### src/rtl/hud_pkg.sv
// Shared HUD definitions: game states, BCD digit type and score glyph placement
// used by both the score sequencer and the digit renderer.
package hud_pkg;

    typedef enum logic [1:0] {
        MENU = 2'd0,
        PLAY = 2'd1,
        OVER = 2'd2
    } game_state_e;

    typedef logic [3:0] bcd_digit_t;

    localparam int NUM_SCORE_DIGITS = 4;

    // Score glyph placement, X measured from the game-view left border.
    localparam int SCORE_Y_ORIGIN = 22;
    localparam int DIGIT_WIDTH    = 13;
    localparam int DIGIT_HEIGHT   = 12;
    localparam int DIGIT_GAP      = 2;
    localparam int SCORE_X_OFFSET = 266;

    localparam logic [1:0] SEQ_IDLE = 2'd0;
    localparam logic [1:0] SEQ_INC  = 2'd1;
    localparam logic [1:0] SEQ_CMP  = 2'd2;

    function automatic logic bcd_is_nine(input bcd_digit_t digit);
        return digit >= 4'd9;
    endfunction

endpackage

### src/rtl/bcd_digit_incr.sv
// Combinational single-digit BCD increment with carry-out; one instance is
// shared by every step of the score carry ripple.
module bcd_digit_incr
    import hud_pkg::*;
(
    input  bcd_digit_t digit_in,
    output bcd_digit_t digit_out,
    output logic       carry_out
);

    always_comb begin
        if (bcd_is_nine(digit_in)) begin
            digit_out = 4'd0;
            carry_out = 1'b1;
        end else begin
            digit_out = digit_in + 4'd1;
            carry_out = 1'b0;
        end
    end

endmodule

### src/rtl/score_sequencer.sv
// BCD game score with per-jump collision cooldown and a one-digit-per-clock
// carry ripple. Define SCORE_BEST_EN to add the session-best register.
module score_sequencer
    import hud_pkg::*;
#(
    parameter int NUM_DIGITS      = NUM_SCORE_DIGITS,
    parameter int COOLDOWN_FRAMES = 16
) (
    input  logic                    clk,
    input  logic                    rst,
    input  logic                    calculation_time,
    input  logic [1:0]              game_state,
    input  logic                    move_collision,
    output logic [NUM_DIGITS*4-1:0] score_bcd,
    output logic                    score_busy,
    output logic                    score_saturated,
    output logic [NUM_DIGITS*4-1:0] best_bcd,
    output logic                    new_best
);

    localparam int CW = $clog2(COOLDOWN_FRAMES + 1);
    localparam int DW = (NUM_DIGITS > 1) ? $clog2(NUM_DIGITS) : 1;
    localparam int SW = NUM_DIGITS * 4;
    localparam logic [SW-1:0] ALL_NINES  = {NUM_DIGITS{4'd9}};
    localparam logic [CW-1:0] COOL_LOAD  = CW'(COOLDOWN_FRAMES - 1);
    localparam logic [DW-1:0] LAST_DIGIT = DW'(NUM_DIGITS - 1);

    logic [1:0]    state_q, state_d;
    logic [DW-1:0] digit_idx_q, digit_idx_d;
    logic [SW-1:0] score_q, score_d;
    logic [CW-1:0] cooldown_q, cooldown_d;
    logic          pending_q, pending_d;
    logic [1:0]    prev_state_q, prev_state_d;

    logic          session_start;
    logic          frame_in_play;
    logic          request;
    logic          cmp_req;
    bcd_digit_t    cur_digit;
    bcd_digit_t    inc_digit;
    logic          inc_carry;

    assign session_start   = (game_state == PLAY) && (prev_state_q != PLAY);
    assign frame_in_play   = calculation_time && (game_state == PLAY);
    assign score_saturated = (score_q == ALL_NINES);
    assign request         = frame_in_play && move_collision && (cooldown_q == '0)
                             && !score_saturated && !session_start;
    assign cur_digit       = score_q[int'(digit_idx_q)*4 +: 4];

    bcd_digit_incr u_digit_incr (
        .digit_in  (cur_digit),
        .digit_out (inc_digit),
        .carry_out (inc_carry)
    );

`ifdef SCORE_BEST_EN
    logic [SW-1:0] best_q, best_d;
    logic          new_best_q, new_best_d;
    logic          over_pending_q, over_pending_d;
    logic          over_edge;

    // Game-over entry is remembered until any running ripple has settled.
    assign over_edge = (game_state == OVER) && (prev_state_q != OVER);
    assign cmp_req   = over_edge || over_pending_q;
    assign best_bcd  = best_q;
    assign new_best  = new_best_q;
`else
    assign cmp_req   = 1'b0;
    assign best_bcd  = '0;
    assign new_best  = 1'b0;
`endif

    always_comb begin
        state_d      = state_q;
        digit_idx_d  = digit_idx_q;
        score_d      = score_q;
        cooldown_d   = cooldown_q;
        pending_d    = pending_q;
        prev_state_d = game_state;
`ifdef SCORE_BEST_EN
        best_d         = best_q;
        new_best_d     = new_best_q;
        over_pending_d = over_pending_q;
`endif

        if (request) begin
            cooldown_d = COOL_LOAD;
        end else if (frame_in_play && score_saturated) begin
            cooldown_d = '0;
        end else if (frame_in_play && (cooldown_q != '0)) begin
            cooldown_d = cooldown_q - 1'b1;
        end

        case (state_q)
            SEQ_IDLE: begin
                pending_d = 1'b0;
                if ((request || pending_q) && !score_saturated) begin
                    state_d     = SEQ_INC;
                    digit_idx_d = '0;
                end else if (cmp_req) begin
                    state_d = SEQ_CMP;
                end
            end
            SEQ_INC: begin
                if (request) begin
                    pending_d = 1'b1;
                end
                // A carry out of the top digit would wrap all-nines, so it is held instead.
                if (inc_carry && (digit_idx_q != LAST_DIGIT)) begin
                    score_d[int'(digit_idx_q)*4 +: 4] = inc_digit;
                    digit_idx_d = digit_idx_q + 1'b1;
                end else begin
                    if (!inc_carry) begin
                        score_d[int'(digit_idx_q)*4 +: 4] = inc_digit;
                    end
                    state_d = cmp_req ? SEQ_CMP : SEQ_IDLE;
                end
            end
`ifdef SCORE_BEST_EN
            SEQ_CMP: begin
                state_d = SEQ_IDLE;
                // Valid BCD orders like plain binary, most significant digit first.
                if (score_q > best_q) begin
                    best_d     = score_q;
                    new_best_d = 1'b1;
                end
            end
`endif
            default: state_d = SEQ_IDLE;
        endcase

`ifdef SCORE_BEST_EN
        if (state_d == SEQ_CMP) begin
            over_pending_d = 1'b0;
        end else if (over_edge) begin
            over_pending_d = 1'b1;
        end
`endif

        if (session_start) begin
            state_d     = SEQ_IDLE;
            digit_idx_d = '0;
            score_d     = '0;
            cooldown_d  = '0;
            pending_d   = 1'b0;
`ifdef SCORE_BEST_EN
            best_d         = best_q;
            new_best_d     = 1'b0;
            over_pending_d = 1'b0;
`endif
        end
    end

    always_ff @(posedge clk) begin
        if (rst) begin
            state_q      <= SEQ_IDLE;
            digit_idx_q  <= '0;
            score_q      <= '0;
            cooldown_q   <= '0;
            pending_q    <= 1'b0;
            prev_state_q <= 2'd0;
        end else begin
            state_q      <= state_d;
            digit_idx_q  <= digit_idx_d;
            score_q      <= score_d;
            cooldown_q   <= cooldown_d;
            pending_q    <= pending_d;
            prev_state_q <= prev_state_d;
        end
    end

`ifdef SCORE_BEST_EN
    always_ff @(posedge clk) begin
        if (rst) begin
            best_q         <= '0;
            new_best_q     <= 1'b0;
            over_pending_q <= 1'b0;
        end else begin
            best_q         <= best_d;
            new_best_q     <= new_best_d;
            over_pending_q <= over_pending_d;
        end
    end
`endif

    assign score_bcd  = score_q;
    assign score_busy = (state_q == SEQ_INC);

endmodule

### config.mk
export PLATFORM = ihp-sg13g2
export DESIGN_NAME = score_sequencer
export DESIGN_NICKNAME = d
export VERILOG_FILES = /design/src/rtl/hud_pkg.sv /design/src/rtl/bcd_digit_incr.sv /design/src/rtl/score_sequencer.sv
export SDC_FILE = /design/constraint.sdc
export NUM_CORES = 1
export LEC_CHECK = 0
export ABC_AREA = 1
export ABC_CLOCK_PERIOD_IN_PS = 1450
export BUFFER_PORTS_ARGS = -buffer_cell sg13g2_buf_2
export CAP_MARGIN = 40
export CORE_ASPECT_RATIO = 0.8
export CORE_MARGIN = 20
export CORE_UTILIZATION = 55
export CTS_BUF_LIST = sg13g2_buf_16
export DETAILED_ROUTE_END_ITERATION = 8
export PLACE_DENSITY = 0.81
export RECOVER_POWER = 50
export SLEW_MARGIN = 10
export SYNTH_ARGS = -nofsm -noshare
export SYNTH_HDL_FRONTEND = slang
export SYNTH_SLANG_ARGS = --single-unit
### constraint.sdc
create_clock -name clk -period 1.45 [get_ports clk]
set_input_delay 0.435 -clock clk [delete_from_list [all_inputs] [get_ports clk]]
set_output_delay 0.435 -clock clk [all_outputs]
set_load 0.1 [all_outputs]
# Word level (Yosys, flattened, before mapping)
# Cells that the tools add are included.
[totals]
regBits = 28
latch_bits = 0
ram_bits = 0
rom_bits = 0
out_inout_bits = 35
word_cells = 65
n_memories = 0
[op_classes]
addsub = 4
mul = 0
div_mod_pow = 0
n_lt_le_gt_ge = 1
eq_ne = 10
shift = 3
n_mux = 16
n_bitwise = 0
reduce_logical = 24
[op_table]
columns = ["cell", "n"]
rows = [
  ["$neg A4 Y33", 1],
  ["$shift A4 B33 Y16 const A", 1],
  ["$shiftx A4 B33 Y16", 1],
  ["$mux W16", 2],
  ["$bwmux W16", 1],
  ["$eq A16 B16 Y1 const B", 1],
  ["$mux W4", 4],
  ["$shiftx A16 B5 Y4", 1],
  ["$logic_and A1 B1 Y1", 10],
  ["$mux W2", 4],
  ["$ne A2 B1 Y1 const B", 4],
  ["$pmux W2 S2", 2],
  ["$ne A2 B2 Y1 const B", 3],
  ["$reduce_and A2 Y1", 3],
  ["$logic_not A5 Y1", 1],
  ["$reduce_bool A5 Y1", 1],
  ["$sub A5 B1 Y5 const B", 1],
  ["$add A4 B1 Y4 const B", 1],
  ["$eq A2 B1 Y1 const B", 2],
  ["$ge A4 B4 Y1 const B", 1],
  ["$reduce_or A4 Y1", 1],
  ["$reduce_and A3 Y1", 1],
  ["$reduce_bool A3 Y1", 1],
  ["$add A2 B1 Y2 const B", 1],
  ["7 further kinds", 9],
]

# Logic depth before layout (Yosys ltp)
# Gate-level depths: netlist (run 1).
[depth]
depth_word = 10
ltp_mapped = 12
depth_no_buf = 12

# Cells and area by module
# From an unflattened synthesis (run 1), not the netlist that was laid out.
[hier_totals]
cells_unflattened = 206
area_unflattened_um2 = 2793.9
[by_module_without_submodules]
columns = ["module", "n_inst", "cells_per_inst", "area_per_inst_um2", "seq_area_each_um2"]
rows = [
  ["score_sequencer", 1, 193, 2679.6, 1322.7],
  ["bcd_digit_incr", 1, 13, 114.3, 0.0],
]

# Worst setup path after synthesis (run 1)
# Ideal clock, no wire load.
[synth_path]
kind = "reg-to-reg"
start = "reg score_q[4] (netlist: score_bcd[4])"
end = "reg cooldown_q[3]"
setup_time_ps = 116
arrival_ps = 1624
required_time_ps = 1334
slack_ps = -291
path_stages_with_launch = 11
path_buffers = 1
period_less_slack_ps = 1741
cell_sequence = "dfrbpq_1 nand2_1 nor3_1 nand2_1 nor2_2 nand2_1 nand3_1 buf_2 nand2b_1 nand2_1 and2_1"
[synth_via]
elab_chain_cells = 5
elab_cells_between_ends = 8
[synth_rtl]
columns = ["item", "line", "text"]
rows = [
  ["from (decl)", "score_sequencer.sv:30", "logic [SW-1:0] score_q, score_d;"],
  ["from (signal assigned)", "score_sequencer.sv:165", "score_q <= score_d;"],
  ["$eq A16 B16 Y1 *", "score_sequencer.sv:45", "assign score_saturated = (score_q == ALL_NINES);"],
  ["via score_saturated", "score_sequencer.sv:16", "output logic score_saturated,"],
  ["$logic_not A1 Y1", "score_sequencer.sv:47", "&& !score_saturated && !session_start;"],
  ["$logic_and A1 B1 Y1 (2 in series)", "score_sequencer.sv:47", ""],
  ["$reduce_bool A3 Y1 (no source line) or $mux W4 (tied branches)", "-", ""],
  ["to (signal assigned)", "score_sequencer.sv:166", "cooldown_q <= cooldown_d;"],
  ["to (decl)", "score_sequencer.sv:31", "logic [CW-1:0] cooldown_q, cooldown_d;"],
]
# Mark *: on every way through the listed nets, which the timed path passes. The rest lies on a longest branch.
# A chain may end at the register's enable or synchronous reset.

# Worst setup path in the final report (run 1)
[layout_path]
start = "reg score_q[14] (netlist: score_bcd[14])"
end = "out score_saturated"
[layout_via]
elab_chain_cells = 1
[layout_rtl]
columns = ["item", "line"]
rows = [
  ["$eq A16 B16 Y1", "score_sequencer.sv:45"],
  ["to (decl)", "score_sequencer.sv:16"],
]
# No other way between the ends.

==> impl_metrics.toml, run 1 <==
[cells_and_area]
drive_above_1_share_pct = 19.5
fillCellCount = 259
syn2layout_area_growth_pct = 21.0
diodes = 0
fin_nets = 287

[route]
postRouteAntennaNets = 0
wl_metal3_um = 2600
vias_per_cell = 4.90
dr.pass1.iters = 4
vias = 1381
drtIter0Drc = 86
drt-metal2-wl_um = 2790
wl_per_cell_um = 19.4
routed-wl-metal4_um = 86
drcViolationCount = 0
wl_um = 5480

[synth]
synth_seq_cells = 27
yosys_warnings = 1
yosysUniqueCellTypes = 24
syn_avg_cell_area_um2 = 13.6
synthMuxAreaShare_pct = 0
yosysTopAreaCell = "dfrbpq_1"
synth-simple-area-share_pct = 30.8
synth-compound-area-share_pct = 11.8
synth_comb_area_leader = "simple AND/OR/NAND/NOR gates"
synth_cells = 221
syn_area_um2 = 3000
ys.flop_type = "dfrbpq_1"
synth.area.top_cells = "dfrbpq_1 44%, nand2_1 9.4%, o21ai_1 6.1%, a21oi_1 5.8%, buf_1 4.4%"
netlist.area_leader.share_pct = 44.2
yosysSeqAreaShare_pct = 44.2
synth-xor-area-share_pct = 0.485

[worst_setup_path]
crit_path_end_kind = "output port"
max_stage_delay_ns = 0.21
worstPathArrival_ns = 0.92
start_kind = "flop"
crit_required_ns = 1.02
crit_chain = "inv_2 -> nand2_2 -> nor3_2 -> nand2_1 -> nor2_2 -> buf_4"
worstSetupPathType = "flop to output port"
slowest_stage = "buf_4"
path_max_fanout = 4

[sta]
drv_fanout = 0
rsz0062_at_grt = "false"
fin_crit_ns = 1.36
worstMarginPinSlew_ns = 0.425
fin_crit_sh_pct = 93.6
finalSetupViolations = 0
hold_viol = 0
setup_slack_ns = 0.0934
fin_worst_skew_ns = 0.00154
relSlewSlack_pct = 83.0
maxSlewViolCount = 0
fmax_mhz = 737

[cts]
cts-htree-levels = 2
cts-buffers-inserted = 5
cts_tree = "built"
insertion_delay_ns = 0.13
path_clk_slew_ns = 0.02
holdBufCountCts = 0
ctsResizeCount = 0
cts_root_buffer = "buf_16"
cts_sinks = 27
cts_max_path_buffers = 2
postCtsSetupRepairBufs = 0

[floorplan]
start_util_pct = 60.3
core_area_um2 = 4960
taps = 0
fp.dieH_um = 106
die_x_um = 123
num_rows = 16
ios = 41
die-area_um2 = 13000

[pwr]
power_density_nw_per_um2 = 515
leakage_nw = 99.1
vdd_drop_max_v = 0.0116
p_total_w = 0.00187

[worst_hold_path]
hp-class = "flop to flop"

[placement]
dp_slack_ns = 0.0752
dp_hpwl_um = 4550
place.gp.congestion = 0.510
io_buffers = 23

[grt]
top_usage_layer = "Metal2"
grt_max_degree = 9
grt.overflow.total = 0
grt_usage_pct = 6.14
grt_pass1_wl_um = 8760
use_metal3_pct = 10.1
antenna_found_initial = 0
grt_use_metal4_pct = 0
metal2_usage_pct = 15.2
grt_pass1_vias = 1439

[job]
maxCapViolCount = 0

[run_status]
status = "finished, final reports clean"
-- sequential cells by signal (all words and copies together) (netlist names) --
name	flops
pending_q	1
digit_idx_q	2
cooldown_q	5
prev_state_q	2
score_bcd	16
state_q	1
-- cell type report --
class	instances	area [µm²]	area share, %
inverters	21	129	3.56
multi-input cells	149	1320	36.5
flip-flops and latches	27	1350	37.3
repair buffers	33	258	7.11
clock inverters	3	16.3	0.451
clock buffers	5	227	6.26
tie cells	44	319	8.81
-- critical path, delay by kind of cell, from the launching register on --
| kind | cells | cell delay, ns |
|---|---|---|
| AND/OR/NAND/NOR | 4 | 0.35 |
| flip-flops | 1 | 0.19 |
| buffers and inverters | 2 | 0.25 |
-- metal layers --
metal	part of all wire, %	vias to the layer above
Metal3	47	16
Metal2	51	572
Metal1	-	793
Metal4	1.6	0
Metal5	0	-
-- synthesized netlist by cell type, drive strengths merged, types with 3 or more instances --
master   n
nand2   45
dfrbpq  27
nor2    24
buf     22
inv     21
o21ai   20
a21oi   19
nand3   14
nor3    10
nor2b    6
nand2b   5
and2     3
-- logic make-up (layout without fill, tap and decap cells) --
kind of cell,count (synthesis),in the layout
other,2,44
xor gates and xnor gates,1,1
buffers and inverters,43,62
and+or+nand+nor,109,109
DFF,27,27
AOI/OAI and AO/OA,39,39
-- where the power goes --
part	switching, W	internal (W)	total [W]
registers	0.00000193	0.00102	0.00102
clock network	0.000209	0.000508	0.000717
logic	0.000117	0.0000138	0.000131
-- cells in the final DEF (no fill, tap or decap), drive strengths merged, types with 6 or more instances in the layout --
cell type	Yosys	routed
nand3	14	14
dfrbpq	27	27
nor2	24	24
nor3	10	10
nor2b	6	6
buf	22	38
a21oi	19	19
tiehi	1	27
nand2	45	45
o21ai	20	20
tielo	1	17
inv	21	24
-- worst paths after layout --
check	start	slack [ns]	endpoint	depth (start not counted)
hold reg to reg	cooldown_q[4]	0.29	cooldown_q[4]	2
setup / recovery	score_bcd[14]	0.09	score_saturated	6
hold / removal	cooldown_q[4]	0.29	cooldown_q[4]	2
setup reg to reg	digit_idx_q[0]	0.15	score_bcd[14]	10
-- stage by stage --
step	setup TNS [ns]	hold slack (ns)	std cells	utilization, %	instance area (µm²)
2_1_floorplan	-0.100	0.260	263	-	3370
3_3_place_gp	0	0.274	274	68.6	3410
3_5_place_dp	0	0.286	274	68.6	3410
4_1_cts	0	0.292	282	73.5	3650
5_1_grt	0	0.301	282	73.0	3620
6_report	0	0.290	282	73.0	3620
No activity file was read; power rests on OpenSTA's default activity.
==> inputs of run 2 (changes only) <==
--- a/config.mk
+++ b/config.mk
@@ -6,7 +6,7 @@
 export NUM_CORES = 1
 export LEC_CHECK = 0
 export ABC_AREA = 1
-export ABC_CLOCK_PERIOD_IN_PS = 1450
+export ABC_CLOCK_PERIOD_IN_PS = 1300
 export BUFFER_PORTS_ARGS = -buffer_cell sg13g2_buf_2
 export CAP_MARGIN = 40
 export CORE_ASPECT_RATIO = 0.8
@@ -14,6 +14,7 @@
 export CORE_UTILIZATION = 55
 export CTS_BUF_LIST = sg13g2_buf_16
 export DETAILED_ROUTE_END_ITERATION = 8
+export MAX_ROUTING_LAYER = Metal4
 export PLACE_DENSITY = 0.81
 export RECOVER_POWER = 50
 export SLEW_MARGIN = 10
==> constraint.sdc (replaced) <==
create_clock -name clk -period 1.3 [get_ports clk]
set_input_delay 0.39 -clock clk [delete_from_list [all_inputs] [get_ports clk]]
set_output_delay 0.39 -clock clk [all_outputs]
set_load 0.1 [all_outputs]
==> impl_metrics.toml, run 2 (same netlist as run 1, synthesis figures left out) <==
[route]
vias = 1476
postRouteAntennaNets = 0
drcViolationCount = 0
routed-wl-metal4_um = 88
highest_layer = "Metal4"
wl_um = 5610
drt-metal2-wl_um = 2770
wl_per_cell_um = 19.0
wl_metal3_um = 2750
drtIter0Drc = 79
dr.pass1.iters = 4
vias_per_cell = 5.00

[cells_and_area]
fin_nets = 300
drive_above_1_share_pct = 25.4
diodes = 0
largest_reg_flops = 16
final_area_um2 = 3820
syn2layout_area_growth_pct = 27.4
final_cell_mix = "30 x buf_1, 29 x nand2_1, 27 x tiehi"
final_cells = 295
fillCellCount = 243
layout_commonest_cell = "buf_1"

[placement]
dp_hpwl_um = 4460
dp_slack_ns = -0.00228
io_buffers = 23
placed_cells_incl_taps = 281
postPlaceCellArea_um2 = 3480
place.gp.congestion = 0.631

[sta]
fin_crit_sh_pct = 95.6
finalSetupViolations = 0
rsz0062_at_grt = "true"
worstMarginPinSlew_ns = 0.424
fin_crit_ns = 1.24
maxSlewViolCount = 0
relSlewSlack_pct = 83.1
setup_slack_ns = 0.0568
fin_tns_setup_ns = 0
fmax_mhz = 804
hold_viol = 0
drv_fanout = 0
fin_worst_skew_ns = 0.00108

[grt]
grt_usage_pct = 8.80
grt.overflow.total = 0
antenna_found_initial = 0
grt_pass1_vias = 1544
grt_pass1_wl_um = 9070
grt_max_degree = 9

[floorplan]
die_x_um = 123
die-area_um2 = 13000
core_area_um2 = 4960
fp.dieH_um = 106
ios = 41
taps = 0
num_rows = 16
start_util_pct = 60.3

[cts]
cts_tree = "built"
cts_max_path_buffers = 2
cts_sinks = 27
cts_root_buffer = "buf_16"
insertion_delay_ns = 0.13
path_clk_slew_ns = 0.02
cts-htree-levels = 2
cts-buffers-inserted = 5

[pwr]
power_density_nw_per_um2 = 548
p_total_w = 0.00209
vdd_drop_max_v = 0.00488
leakage_nw = 92.2

[job]
maxCapViolCount = 0

[worst_setup_path]
slowest_stage = "dfrbpq_2"
worstSetupPathType = "flop to output port"
crit_required_ns = 0.91
start_kind = "flop"
worstPathArrival_ns = 0.85
crit_path_end_kind = "output port"
path_max_fanout = 3
max_stage_delay_ns = 0.19
crit_chain = "inv_2 -> nand2_2 -> nor3_2 -> nand2_1 -> nor2_2 -> buf_8"

[run_status]
status = "finished, final reports clean"

[worst_hold_path]
hp-class = "flop to flop"
[run 2: cell count changes in the layout (fill, tap and decap cells not counted), sizes merged]
cell / before / now
buf: 38 / 51
[run 2: worst paths after layout]
path                 startpoint               to  slack (ns)  cells after the start
hold reg to reg   cooldown_q[4]    cooldown_q[4]        0.28                      2
setup / recovery  score_bcd[14]  score_saturated        0.06                      6
setup reg to reg  score_bcd[14]    cooldown_q[3]        0.08                     12
hold / removal    cooldown_q[4]    cooldown_q[4]        0.28                      2
[run 2: report_power, final]
part | switching, W | internal [W]
registers | 0.00000202 | 0.00114
clock network | 0.000236 | 0.000567
logic | 0.000132 | 0.0000168
[run 2: stage by stage]
stage               hold slack [ns]  util [%]
CTS                           0.280      75.2
finish                        0.278      76.9
floorplan                     0.260         -
global placement              0.275      70.0
detailed placement            0.272      70.0
global route                  0.296      76.9
[run 2: area by class of cell]
| class | count | area [µm²] | area share, % |
|---|---|---|---|
| flip-flops and latches | 27 | 1360 | 35.5 |
| multi-input cells | 149 | 1360 | 35.6 |
| clock buffers | 5 | 227 | 5.94 |
| tie cells | 44 | 319 | 8.37 |
| clock inverters | 3 | 16.3 | 0.428 |
| repair buffers | 46 | 412 | 10.8 |
| inverters | 21 | 129 | 3.38 |
[run 2: repair_timing]
item                                    4_1_cts  5_1_grt
resized for setup                             2       14
pin swaps                                     0        9
setup buffers                                 0        6
endpoints found under the hold margin         0        0
hold buffers                                  0        0
endpoints found under the setup margin        1       22
[run 2: routing by layer]
| layer | GRT usage [%] | vias to the layer above |
|---|---|---|
| Metal1 | - | 820 |
| Metal2 | 14.6 | 644 |
| Metal3 | 11.0 | 12 |
| Metal4 | 0 | 0 |
| Metal5 | - | - |
[run 2: worst max-delay path: cells and delay by family, from the launching register on]
family / cells / cell delay [ns]
AND/OR/NAND/NOR: 4 / 0.34
flip-flops: 1 / 0.19
buffers and inverters: 2 / 0.19
==> inputs of run 3 (changes only) <==
--- a/config.mk
+++ b/config.mk
@@ -7,15 +7,14 @@
 export LEC_CHECK = 0
 export ABC_AREA = 1
 export ABC_CLOCK_PERIOD_IN_PS = 1300
-export BUFFER_PORTS_ARGS = -buffer_cell sg13g2_buf_2
 export CAP_MARGIN = 40
 export CORE_ASPECT_RATIO = 0.8
 export CORE_MARGIN = 20
-export CORE_UTILIZATION = 55
-export CTS_BUF_LIST = sg13g2_buf_16
+export CORE_UTILIZATION = 60
 export DETAILED_ROUTE_END_ITERATION = 8
+export DONT_BUFFER_PORTS = 1
 export MAX_ROUTING_LAYER = Metal4
-export PLACE_DENSITY = 0.81
+export PLACE_DENSITY = 0.77
 export RECOVER_POWER = 50
 export SLEW_MARGIN = 10
 export SYNTH_ARGS = -nofsm -noshare
==> impl_metrics.toml, run 3 (same netlist as run 1, synthesis figures left out) <==
[route]
wl_um = 5930
dr.pass1.iters = 4
vias_per_cell = 5.19
wl_per_cell_um = 20.8
drtIter0Drc = 78
vias = 1478
postRouteAntennaNets = 0
drcViolationCount = 0

[cells_and_area]
utilization_pct = 74.8
final_cell_mix = "33 x nand2_1, 33 x buf_1, 27 x tiehi"
fin_nets = 290
syn2layout_area_growth_pct = 18.8
drive_above_1_share_pct = 20.0
diodes = 0
largest_reg_flops = 16
seq_area_um2 = 1350
fillCellCount = 250
final_area_um2 = 3560
multi_input_area_um2 = 1350

[worst_setup_path]
crit_chain = "inv_4 -> nand2_2 -> nor3_2 -> nand2_2 -> nor2_2 -> buf_8"
crit_required_ns = 0.91
critPathBufInv = 2
path_delay_family = "simple AND/OR/NAND/NOR gates"
worstPathArrival_ns = 0.89
start_kind = "flop"
crit_top_cell = "nand2_2"
worstSetupPathType = "flop to output port"
crit_path_end_kind = "output port"
max_stage_delay_ns = 0.21
slowest_stage = "dfrbpq_2"
path_max_fanout = 3

[grt]
grt_pass1_wl_um = 9500
grt_max_degree = 9
grt_usage_pct = 9.84
grt.overflow.total = 0
antenna_found_initial = 0
grt_pass1_vias = 1548

[sta]
fin_tns_setup_ns = 0
rsz0062_at_grt = "true"
drv_fanout = 0
maxSlewViolCount = 0
finalSetupViolations = 0
fin_crit_ns = 1.28
fin_crit_sh_pct = 98.7
worstMarginPinSlew_ns = 0.466
fin_worst_skew_ns = 0.00283
relSlewSlack_pct = 81.4
fmax_mhz = 780
hold_viol = 0

[cts]
holdBufCountCts = 0
cts_root_buffer = "buf_4"
path_clk_slew_ns = 0.05
cts_sinks = 27
cts-htree-levels = 2
cts_max_path_buffers = 2
cts_tree = "built"
cts-buffers-inserted = 5
insertion_delay_ns = 0.20

[job]
maxCapViolCount = 0

[floorplan]
start_util_pct = 62.9
die-area_um2 = 12300
ios = 41
die_x_um = 119
num_rows = 16
core_area_um2 = 4760
fp.dieH_um = 103
taps = 0

[pwr]
power_density_nw_per_um2 = 454
p_total_w = 0.00162
pwr-share-seq_pct = 69.8
vdd_drop_max_v = 0.00319
power_frac_clock_pct = 21.4
leakage_nw = 87.1
p_comb_share_pct = 8.8
p_sw_share_pct = 19.6
switchingPower_w = 0.000316
internal-power_w = 0.00130

[placement]
dp_hpwl_um = 4760
place.gp.congestion = 0.624
postPlaceCellArea_um2 = 3370
io_buffers = 0

[worst_hold_path]
hp-class = "input pin to flop"

[run_status]
status = "finished, final reports clean"
## run 3: final cells by class
class | instances | share of cell area, %
Tie cell | 44 | 8.97
Sequential cell | 27 | 37.9
Multi-Input combinational cell | 149 | 38.0
Clock inverter | 1 | 0.153
Clock buffer | 7 | 2.45
Timing Repair Buffer | 36 | 8.82
Inverter | 21 | 3.72
## run 3: repair_timing
action                                  4_1_cts  5_1_grt
resized for setup                             5        6
endpoints found under the setup margin        3       24
pin swaps                                     2        4
setup buffers                                 1        6
## run 3: per-layer routing
metal	wire (µm)	global-route usage, %
Metal4	112	0
Metal2	3110	17.3
Metal5	0	-
Metal3	2710	11.7
## run 3: through the flow
| step | setup WS [ns] | hold slack, ns | instances |
|---|---|---|---|
| after detailed placement | 0.0196 | 0.278 | 270 |
| after global routing | -0.0484 | 0.213 | 285 |
| final | 0.0174 | 0.235 | 285 |
| after floorplan | -0.210 | 0.260 | 263 |
| after global placement | 0.0916 | 0.270 | 270 |
| after CTS | 0.00160 | 0.226 | 279 |
## run 3: worst paths after layout
check	start	to	slack, ns	depth (start not counted)
max	score_bcd[14]	score_saturated	0.02	6
min reg2reg	cooldown_q[2]	cooldown_q[2]	0.29	2
max reg2reg	digit_idx_q[1]	score_bcd[12]	0.09	9
min	rst	prev_state_q[1]	0.23	1
## run 3: power by group through the flow
stage,Combinational (W),Sequential [W],Clock (W)
detailed placement,0.000136,0.00115,0
CTS,0.000136,0.00113,0.000362
global placement,0.000134,0.00115,0
floorplan,0.000138,0.00115,0
finish,0.000142,0.00113,0.000346
global route,0.000151,0.00113,0.000390
